## config.mk

```make
export PLATFORM = ihp-sg13g2
export DESIGN_NAME = xmtr
export DESIGN_NICKNAME = d
export VERILOG_FILES = /design/src/rtl/frame_pkg.sv /design/src/rtl/xmtr.sv
export SDC_FILE = /design/constraint.sdc
export NUM_CORES = 1
export LEC_CHECK = 0
export BUFFER_PORTS_ARGS = -buffer_cell sg13g2_buf_2
export CORE_MARGIN = 35
export CORE_UTILIZATION = 45
export CTS_BUF_LIST = sg13g2_buf_4 sg13g2_buf_8
export CTS_CLUSTER_DIAMETER = 150
export CTS_CLUSTER_SIZE = 7
export DETAILED_ROUTE_END_ITERATION = 8
export GPL_TIMING_DRIVEN = 0
export PLACE_DENSITY = 0.65
export SETUP_SLACK_MARGIN = 0.15
export SYNTH_ARGS = -nofsm -noshare
export SYNTH_HDL_FRONTEND = slang
export SYNTH_SLANG_ARGS = --single-unit
```

## constraint.sdc

```tcl
create_clock -name clock -period 2 [get_ports clock]
set_clock_uncertainty 0.2 [all_clocks]
set_input_delay 0.1 -clock clock [delete_from_list [all_inputs] [get_ports clock]]
set_output_delay 0.1 -clock clock [all_outputs]
set_load 0.1 [all_outputs]
```

## src/rtl/frame_pkg.sv

```systemverilog
// Shared definitions for the serial frame link (transmitter and receiver).
package frame_pkg;

    localparam logic [7:0] HEADER     = 8'hA5;
    localparam int         FRAME_BITS = 16;

    typedef enum logic [1:0] {
        ST_IDLE,
        ST_HEAD,
        ST_BODY,
        ST_GAP
    } xmtr_state_t;

endpackage

```

## src/rtl/xmtr.sv

```systemverilog
// Serial frame transmitter: one-deep holding register feeding a header+byte
// shifter, MSB first, one bit per clock, line idles low.
module xmtr
    import frame_pkg::*;
#(
    parameter int GAP = 0
) (
    input  logic       clock,
    input  logic       reset,
    input  logic [7:0] data_in,
    input  logic       writing,
    output logic       full,
    output logic       busy,
    output logic       overrun,
    output logic       serial_out
);

    if (GAP < 0 || GAP > 15) begin : g_gap_check
        $error("xmtr: GAP must be in the range 0..15");
    end

    localparam logic [3:0] GAP_LAST = (GAP > 0) ? 4'(GAP - 1) : 4'd0;

    xmtr_state_t state;
    logic [7:0]  hold;
    logic [7:0]  shreg;
    logic [2:0]  bitcnt;
    logic [3:0]  gapcnt;
    logic        take;
    logic        accept;

    // bitcnt wraps to 7 once bit 0 is on the line, marking the last bit cycle.
    assign take = full && ((state == ST_IDLE) ||
                           (state == ST_BODY && bitcnt == 3'd7 && GAP == 0) ||
                           (state == ST_GAP  && gapcnt == 4'd0));
    assign accept = writing && (!full || take);

    always_ff @(posedge clock) begin
        if (take) begin
            shreg <= hold;
        end
        if (accept) begin
            hold <= data_in;
        end
    end

    always_ff @(posedge clock) begin
        if (reset) begin
            state      <= ST_IDLE;
            serial_out <= 1'b0;
            busy       <= 1'b0;
            full       <= 1'b0;
            overrun    <= 1'b0;
            bitcnt     <= 3'd0;
            gapcnt     <= 4'd0;
        end else begin
            if (accept) begin
                full    <= 1'b1;
                overrun <= 1'b0;
            end else begin
                if (take) begin
                    full <= 1'b0;
                end
                if (writing) begin
                    overrun <= 1'b1;
                end
            end

            if (take) begin
                state      <= ST_HEAD;
                serial_out <= HEADER[7];
                bitcnt     <= 3'd6;
                busy       <= 1'b1;
            end else begin
                unique case (state)
                    ST_IDLE: begin
                        serial_out <= 1'b0;
                        busy       <= 1'b0;
                    end
                    ST_HEAD: begin
                        if (bitcnt == 3'd7) begin
                            state      <= ST_BODY;
                            serial_out <= shreg[7];
                            bitcnt     <= 3'd6;
                        end else begin
                            serial_out <= HEADER[bitcnt];
                            bitcnt     <= bitcnt - 3'd1;
                        end
                    end
                    ST_BODY: begin
                        if (bitcnt == 3'd7) begin
                            serial_out <= 1'b0;
                            if (GAP > 0) begin
                                state  <= ST_GAP;
                                gapcnt <= GAP_LAST;
                            end else begin
                                state <= ST_IDLE;
                                busy  <= 1'b0;
                            end
                        end else begin
                            serial_out <= shreg[bitcnt];
                            bitcnt     <= bitcnt - 3'd1;
                        end
                    end
                    ST_GAP: begin
                        serial_out <= 1'b0;
                        if (gapcnt == 4'd0) begin
                            state <= ST_IDLE;
                            busy  <= 1'b0;
                        end else begin
                            gapcnt <= gapcnt - 4'd1;
                        end
                    end
                endcase
            end
        end
    end

endmodule
```

==> results of run 1 <==
[flip-flops by register name, indices dropped and copies added, names as in the netlist]
name        cells
hold            8
shreg           8
gapcnt          4
bitcnt          3
state           2
busy            1
full            1
overrun         1
serial_out      1
[how the worst min path moves through the flow]
| stage | start | to | slack (ns) | cells past startpoint |
|---|---|---|---|---|
| 2_1_floorplan | reset | gapcnt[3]$_SDFFE_PP0P_ | -0.04 | 1 |
| 3_3_place_gp | reset | gapcnt[3]$_SDFFE_PP0P_ | 0.05 | 2 |
| 3_5_place_dp | reset | gapcnt[3]$_SDFFE_PP0P_ | 0.06 | 2 |
| 4_1_cts | gapcnt[3]$_SDFFE_PP0P_ | gapcnt[3]$_SDFFE_PP0P_ | 0.08 | 2 |
| 5_1_grt | gapcnt[3]$_SDFFE_PP0P_ | gapcnt[3]$_SDFFE_PP0P_ | 0.1 | 2 |
| 6_report | gapcnt[3]$_SDFFE_PP0P_ | gapcnt[3]$_SDFFE_PP0P_ | 0.08 | 2 |
[synth_stat cells]
cell,n
nand2_1,6
or2_2,1
o21ai_1,5
nand2b_1,5
tiehi,1
and2_1,2
a221oi_1,3
buf_4,1
buf_1,2
mux2_1,16
or4_1,1
nor3_1,2
nand4_1,1
a22oi_1,1
a21o_1,1
mux2_2,4
nand3_1,2
buf_2,1
nor2b_1,6
mux4_1,1
nor2_1,6
xnor2_1,1
a21oi_1,8
buf_8,1
buf_16,1
nand3b_1,1
inv_1,4
dfrbpq_1,29
xor2_1,4
[cells by family after synthesis]
| group | share of synthesized area, % |
|---|---|
| xor gates and xnor gates | 2.888 |
| other | 0.2888 |
| AOI/OAI and AO/OA | 7.363 |
| DFF | 56.54 |
| and+or+nand+nor | 11.55 |
| muxes | 16.25 |
| buffers and inverters | 5.126 |
[placed cells by master, fill, tap and decap left out, drive strengths merged, types with 2 or more instances in the layout]
| cell type | synthesis | routed |
|---|---|---|
| tiehi | 1 | 29 |
| nand2 | 6 | 6 |
| xor2 | 4 | 4 |
| buf | 6 | 36 |
| dlygate4sd3 | 0 | 10 |
| a221oi | 3 | 3 |
| nor2b | 6 | 6 |
| nand3 | 2 | 2 |
| o21ai | 5 | 5 |
| inv | 4 | 7 |
| a21oi | 8 | 8 |
| nor3 | 2 | 2 |
| mux2 | 20 | 20 |
| nor2 | 6 | 6 |
| dfrbpq | 29 | 29 |
| and2 | 2 | 2 |
| nand2b | 5 | 5 |
[repair_timing]
item,CTS,global route
gates resized for setup,0,1
endpoints found under the hold margin,15,0
setup buffers,2,0
pin swaps,2,0
setup endpoints to repair,17,7
hold buffers,10,0
[power by group]
part           internal [uW]  total, uW  switching (uW)
Clock                    168        305             136
Sequential               875        906            30.8
Combinational            107        173            66.2
[worst reg2reg max path, delay by kind of cell (launching register included)]
| family | cells | stage delay [ns] |
|---|---|---|
| DFF | 1 | 0.22 |
| buffers and inverters | 4 | 0.48 |
| muxes | 1 | 0.19 |
| and+or+nand+nor | 2 | 0.30 |
| AOI/OAI and AO/OA | 1 | 0.20 |
[metrics by stage]
stage                     hold WS [ns]  area, sq um  power, uW  setup slack, ns
final                          0.07857         3206       1384           0.2934
after global routing           0.09779         3206       1438           0.1624
after CTS                      0.08394         3204       1395           0.1624
after detailed placement       0.05586         2879       1074          -0.1764
after global placement         0.05030         2843       1066           0.3521
after floorplan               -0.04186         2716       1036           0.5075
[per-layer routing]
| layer | up-vias | share of wire (%) | track usage (%) | wire, um |
|---|---|---|---|---|
| Metal4 | 0 | 1.1 | 0 | 43 |
| Metal3 | 6 | 40 | 4.134 | 1602 |
| Metal2 | 413 | 59 | 7.159 | 2326 |
| Metal5 | - | 0 | 0 | 0 |
| Metal1 | 541 | - | - | - |
[final cells by class]
cell class / instances / share of cell area, %
timing repair buffer: 31 / 10.70
multi-input combinational: 77 / 29.82
buffer: 6 / 3.339
clock inverter: 3 / 0.5093
inverter: 4 / 0.6791
sequential: 29 / 44.31
clock buffer: 9 / 4.075
tie: 29 / 6.565
==> metrics.txt, run 1 <==
status=complete, no violations; Reg clk slew, reported paths=0.03 ns; Crit Path Class=register to register; CP Capture Point=shreg[3]$_DFFE_PP_; Reg2Reg Depth=8; CP delay by family, top=buffers and inverters; CP Buf/Inv Count=4; vias post-DR=960; vias in the first global route=roughly 1000; FF+latch area=0.001421 sq mm; CTS tree=done; R2R Setup Slk=0.29 ns; Via density=5.106; clock buffer count from CTS=9; Arrival @ worst endpoint=about 1.6 ns; Layout Cells excl Fill=188; Crit Reg-Reg Startpoint=bitcnt[0]$_SDFFE_PP0P_; Post-route DRC=0; HP Class=register to register; final slew viol count=0; startpoint types=register; gr usage total=under 10%; first-pass GRT wire length=6336 um; slew at the pin with the worst max-slew slack=0.2202 ns; crit-path cells=buf_16 -> buf_1 -> nand3_1 -> a221oi_1 -> and2_1 -> buf_8 -> buf_2 -> mux2_1; Top Ports=15; Max Buffers Root-to-Sink=2; Synth warnings=1; share of layout cells above drive strength 1=between 10% and 20%; detailed-route wire length=3972 um; crit end category=register; CP max stage delay=roughly 0.22 ns; Crit. Startpoint=bitcnt[0]$_SDFFE_PP0P_; Wirelength per Cell=~21 um; post-synthesis sequential area ratio=56.54%; Routed Antenna Nets=0; synth top area cells=dfrbpq_1 57%, mux2_1 12%, mux2_2 3.2%; DP Wirelength=2897 um; Worst path slowest cell=dfrbpq_1; library cells used by synthesis=29; Yosys top cell area share=between 50% and 60%; Well Taps=0; Critical Path Fanout Max=8; Tcrit/Tclk final=85.33%; core area=about 0.0053 sq mm; cell total after placement=around 160; # diodes=0; aggregate global routing overflow=0; Final Hold Viols=0; initial antenna violation count=0; Slew Limit Headroom=approximately nine tenths; RSZ-0062 raised after global routing=no; # nets final=around 200; Cell Area, Synth=around 0.0025 sq mm; Die ar.=roughly 0.021 sq mm; MaxCap Viol Count=0; Syn Inst Count=about 120; Rows=19; filler cell count=around 270; final setup vio count=0; max-fanout violation count=0; Starting Density=between 40% and 50%; cell depth of the worst setup path=8; leakage=around 0.16 uW; Synth area leader=dfrbpq_1; area delta synth->final=27.58%; DR iter-0 viols=34; post-synthesis register bit count=29; Final Core Density=around 60%; Vert. Die Dim=between 100 and 150 um; VDD IR max=approximately 0.004 V; largest net degree at the start of global routing=9; Max H-tree Level=3; clock sinks=29; pwr dens=around 430 mW/mm^2; Max Clk Rate=around 590 MHz; minimum clock period=about 1.7 ns; Post-Route Setup TNS=0 ns; Skew-Pair Late Insertion Delay=approximately 0.22 ns; Placer Congestion=~0.47; RR Endpoint=shreg[3]$_DFFE_PP_; Worst EP required=about 1.9 ns; clk root buf=buf_4; Post-Syn Area per Cell=roughly 21 sq um; area of the multi-input gates=956.2 sq um; port bufs=14; Die X-Extent=around 140 um; iteration count of the initial detailed-routing pass=4
(Power assumes the default switching activity.)
==> run 2, diff against run 1 <==
--- a/config.mk
+++ b/config.mk
@@ -13,7 +13,7 @@
 export CTS_CLUSTER_SIZE = 7
 export DETAILED_ROUTE_END_ITERATION = 8
 export GPL_TIMING_DRIVEN = 0
-export PLACE_DENSITY = 0.65
+export PLACE_DENSITY = 0.68
 export SETUP_SLACK_MARGIN = 0.15
 export SYNTH_ARGS = -nofsm -noshare
 export SYNTH_HDL_FRONTEND = slang
==> constraint.sdc (replaced) <==
create_clock -name clock -period 1.4 [get_ports clock]
set_clock_uncertainty 0.2 [all_clocks]
set_input_delay 0.07 -clock clock [delete_from_list [all_inputs] [get_ports clock]]
set_output_delay 0.07 -clock clock [all_outputs]
set_load 0.1 [all_outputs]
==> metrics.txt, run 2 (synthesized netlist as in run 1, its figures left out) <==
status=finished with violations; violated checks=negative setup slack; Critical Path Fanout Max=4; crit-path cells=buf_16 -> buf_16 -> nand3_1 -> buf_1 -> buf_1 -> buf_1 -> buf_1 -> buf_2 -> buf_8 -> nand2_2 -> o21ai_1 -> a221oi_1; Tcrit/Tclk final=101.8%; leakage=0.1450 uW; clock buffer count from CTS=9; Skew-Pair Late Insertion Delay=roughly 0.22 ns; minimum clock period=about 1.4 ns; Worst path slowest cell=dfrbpq_2; Slew Limit Headroom=about nine tenths; Die ar.=between 0.02 and 0.025 sq mm; Routed Antenna Nets=0; FF+latch area=about 0.0014 sq mm; Vert. Die Dim=roughly 140 um; MaxCap Viol Count=0; # nets final=around 210; Sw Share=between 15 and 20%; Top Ports=15; port bufs=14; area delta synth->final=39.78%; commonest cells after routing, fill and taps aside=29 x tiehi, 27 x dfrbpq_1, 18 x buf_2; DP Wirelength=approximately 2900 um; Reg clk slew, reported paths=0.04 ns; area of the multi-input gates=994.3 sq um; Post-Route Setup TNS=-0.06874 ns; max-fanout violation count=0; Max H-tree Level=3; Starting Density=between 40% and 50%; Critical Path Most Common Cell=buf_1; crit end category=register; Int Power=~1700 uW; Max Buffers Root-to-Sink=2; Place WS=-0.6859 ns; RSZ-0062 raised after global routing=yes; CP max stage delay=about 0.2 ns; aggregate global routing overflow=0; Wirelength per Cell=21.14 um; pwr dens=578.5 mW/mm^2; total power=slightly above 2000 uW; vias in the first global route=approximately 1100; first-pass GRT wire length=roughly 6700 um; Well Taps=0; Final Core Density=between 60% and 70%; vias post-DR=around 1000; clk root buf=buf_4; final slew viol count=0; slew at the pin with the worst max-slew slack=0.2269 ns; commonest non-fill, non-tap cell in the layout=tiehi; Via density=between 5 and 6; gr usage total=between 2 and 3%; Clk network pwr share=roughly 22%; Placer Congestion=0.4746; Arrival @ worst endpoint=roughly 1.3 ns; setup ws final=-0.02454 ns; Die X-Extent=between 100 and 150 um; HP Class=register to register; largest net degree at the start of global routing=9; Final Hold Viols=0; core area=around 0.0053 sq mm; initial antenna violation count=0; DR iter-0 viols=40; Worst EP required=about 1.3 ns; Rows=19; Max Clk Rate=between 700 and 800 MHz; startpoint types=register; final setup vio count=8; filler cell count=between 200 and 250; combinational fraction of design power=about 14%; clock sinks=29; share of layout cells above drive strength 1=between 20% and 30%; Crit Path Class=register to register; # diodes=0; VDD IR max=approximately 0.0025 V; detailed-route wire length=about 4300 um; iteration count of the initial detailed-routing pass=4; P_sw=between 300 and 400 uW; CTS tree=done; Post-route DRC=0; top flop regs=hold x8, shreg x8, gapcnt x4; Seq pwr share=between 60% and 70%
run 2: repair_timing:
action                                  in CTS  in global routing
hold buffers                                10                  0
pin swaps                                    6                  3
hold endpoints to repair                    15                  0
gates resized for setup                     22                  8
setup buffers                               14                  1
endpoints found under the setup margin      25                 25
run 2: layout make-up:
cell class,count,share of cell area [%]
Clock inverter,6,0.9298
Tie cell,29,5.992
Inverter,4,0.6198
Clock buffer,9,3.719
Sequential cell,29,40.55
Timing Repair Buffer,44,16.53
Buffer,6,3.357
Multi-Input combinational cell,77,28.31
run 2: power groups by stage:
| stage | Clock (uW) | Combinational [uW] | Sequential [uW] |
|---|---|---|---|
| final | 451 | 288 | 1290 |
| after CTS | 468 | 275 | 1300 |
| after global routing | 503 | 307 | 1300 |
| after floorplan | 0 | 169 | 1310 |
| after global placement | 0 | 220 | 1300 |
| after detailed placement | 0 | 226 | 1310 |
run 2: routing by layer:
layer	track usage, %	wire length (um)	vias to the layer above
Metal5	0	0	-
Metal1	-	-	572
Metal3	4.281	1753	23
Metal4	0	108	0
Metal2	7.636	2450	454
run 2: worst max-delay path, delay by kind of cell, from the launching register on:
family | cells | cell delay, ns
AO/OA/AOI/OAI | 2 | 0.19
flip-flops | 1 | 0.20
AND/OR/NAND/NOR | 2 | 0.12
buffers and inverters | 8 | 0.57
run 2: final timing paths:
kind | from | to | slack, ns | cells past startpoint
worst max-delay path | bitcnt[0]$_SDFFE_PP0P_ | state[0]$_SDFFE_PP0P_ | -0.02 | 12
worst min-delay path | gapcnt[3]$_SDFFE_PP0P_ | gapcnt[3]$_SDFFE_PP0P_ | 0.08 | 2
worst max register to register | bitcnt[0]$_SDFFE_PP0P_ | state[0]$_SDFFE_PP0P_ | -0.02 | 12
worst min register to register | gapcnt[3]$_SDFFE_PP0P_ | gapcnt[3]$_SDFFE_PP0P_ | 0.08 | 2
run 2: through the flow:
stage                     area, sq um  instances  hold WS, ns
after global routing             3513        204      0.09801
after global placement           2847        159      0.02301
after floorplan                  2720        145     -0.07186
final                            3513        204      0.07800
after CTS                        3451        203      0.08085
after detailed placement         2883        164      0.02712
==> run 3, diff against run 2 <==
==> constraint.sdc (replaced) <==
create_clock -name clock -period 1.4 [get_ports clock]
set_clock_uncertainty 0.2 [all_clocks]
set_input_delay 0.28 -clock clock [delete_from_list [all_inputs] [get_ports clock]]
set_output_delay 0.28 -clock clock [all_outputs]
set_load 0.1 [all_outputs]
==> metrics.txt, run 3 (synthesized netlist as in run 1, its figures left out) <==
minimum clock period=1.454 ns; DR iter-0 viols=20; Final Hold Viols=0; crit end category=register; Worst EP required=1.28 ns; commonest cells after routing, fill and taps aside=29 x tiehi, 27 x dfrbpq_1, 18 x buf_2; status=finished with violations; Hold Startpoint=reset; commonest non-fill, non-tap cell in the layout=tiehi; Hold Slack=0.01754 ns; Well Taps=0; Layout Cells excl Fill=a little under 200; Routed Antenna Nets=0; # diodes=0; Metal2 wire length=between 2000 and 2500 um; Metal3 WL=around 1700 um; area of the multi-input gates=994.3 sq um; Rows=19; vias post-DR=1012; Die ar.=approximately 0.021 sq mm; HP Class=primary input to register; placed cell area=0.002883 sq mm; initial antenna violation count=0; gr usage total=~2.8%; area delta synth->final=33.29%; Post-route DRC=0; Tcrit/Tclk final=103.9%; Crit Path Class=register to register; Starting Density=between 40% and 50%; Slew Limit Headroom=90.98%; Crit. Startpoint=bitcnt[0]$_SDFFE_PP0P_; Placer Congestion=0.4746; vias in the first global route=between 1000 and 1500; iteration count of the initial detailed-routing pass=4; final setup vio count=6; violated checks=negative setup slack; Critical Path Fanout Max=4; post-layout instance area=approximately 0.0033 sq mm; max-fanout violation count=0; detailed-route wire length=4229 um; Die X-Extent=144.7 um; leakage=~0.15 uW; setup ws final=-0.05430 ns; # nets final=roughly 200; RR Endpoint=state[0]$_SDFFE_PP0P_; Max Clk Rate=~690 MHz; total power=between 2000 and 2500 uW; Via density=roughly 5.2; Vert. Die Dim=144.7 um; Reg2Reg Depth=12; Top Ports=15; Max H-tree Level=3; pwr dens=roughly 600 mW/mm^2; clock buffer count from CTS=9; Reg clk slew, reported paths=around 0.040 ns; Crit Reg-Reg Startpoint=bitcnt[0]$_SDFFE_PP0P_; clk root buf=buf_4; slew at the pin with the worst max-slew slack=between 0.2 and 0.25 ns; Wirelength per Cell=21.80 um; filler cell count=254; VDD IR max=roughly 0.0023 V; first-pass GRT wire length=approximately 6500 um; Post-Route Setup TNS=-0.1321 ns; startpoint types=register; largest net degree at the start of global routing=9; Metal4 wire length=131 um; RSZ-0062 raised after global routing=yes; core area=0.005343 sq mm; top flop regs=hold x8, shreg x8, gapcnt x4; clock sinks=29; Arrival @ worst endpoint=approximately 1.3 ns; aggregate global routing overflow=0; FF+latch area=0.001424 sq mm; CP Capture Point=state[0]$_SDFFE_PP0P_; Max Buffers Root-to-Sink=2; R2R Setup Slk=-0.05 ns; share of layout cells above drive strength 1=around a quarter; final slew viol count=0; port bufs=14; cell total after placement=164; MaxCap Viol Count=0; DP Wirelength=around 2900 um; Skew-Pair Late Insertion Delay=between 0.2 and 0.25 ns; CTS tree=done
-- run 3: cell count changes in the layout (fill, tap and decap cells not counted) --
cell	previous run	this run
dlygate4sd3_1	10	0
-- run 3: worst min path at each step --
stage	to	slack (ns)	cells past startpoint
after CTS	gapcnt[3]$_SDFFE_PP0P_	0.004	2
final	gapcnt[3]$_SDFFE_PP0P_	0.02	2
after floorplan	gapcnt[3]$_SDFFE_PP0P_	0.05	2
after global placement	gapcnt[3]$_SDFFE_PP0P_	0.07	2
after global routing	gapcnt[3]$_SDFFE_PP0P_	0.003	2
after detailed placement	gapcnt[3]$_SDFFE_PP0P_	0.07	2
-- run 3: repair_timing --
action                     in CTS  in global routing
cloned                          0                  0
setup buffers                  14                  1
setup endpoints to repair      26                 26
hold buffers                    0                  0
pin swaps                       6                  3
gates resized for setup        22                  8
-- run 3: stage by stage --
step / util, % / setup WS (ns)
CTS: 61.53 / -0.008131
finish: 62.68 / -0.05430
detailed placement: 53.96 / -0.6859
global route: 62.68 / -0.1241
floorplan: - / -0.06877
global placement: 53.28 / -0.2074
-- run 3: where the power goes --
group | switching (uW) | total (uW) | internal [uW]
clock network | 204 | 452 | 247
registers | 41.7 | 1290 | 1250
logic | 103 | 271 | 168
-- run 3: cell type report --
class	instances	share of cell area [%]
repair buffers	34	12.46
clock inverters	6	0.9751
tie cells	29	6.284
clock buffers	9	3.900
inverters	4	0.6501
flip-flops and latches	29	42.52
plain buffers	6	3.521
multi-input cells	77	29.69
-- run 3: routing by layer --
layer   share of wire, %  global-route usage, %
Metal2                57                  7.346
Metal3                40                  4.281
Metal4               3.1                      0
Metal5                 0                      0
-- run 3: worst max-delay path, cell delays in order (launching register included) --
cell and delay (ns):
dfrbpq_2 0.20, buf_16 0.08, buf_16 0.06, nand3_1 0.09
buf_1 0.10, buf_1 0.07, buf_1 0.07, buf_1 0.07
buf_2 0.08, buf_8 0.08, nand2_2 0.03, o21ai_1 0.05
a221oi_1 0.14
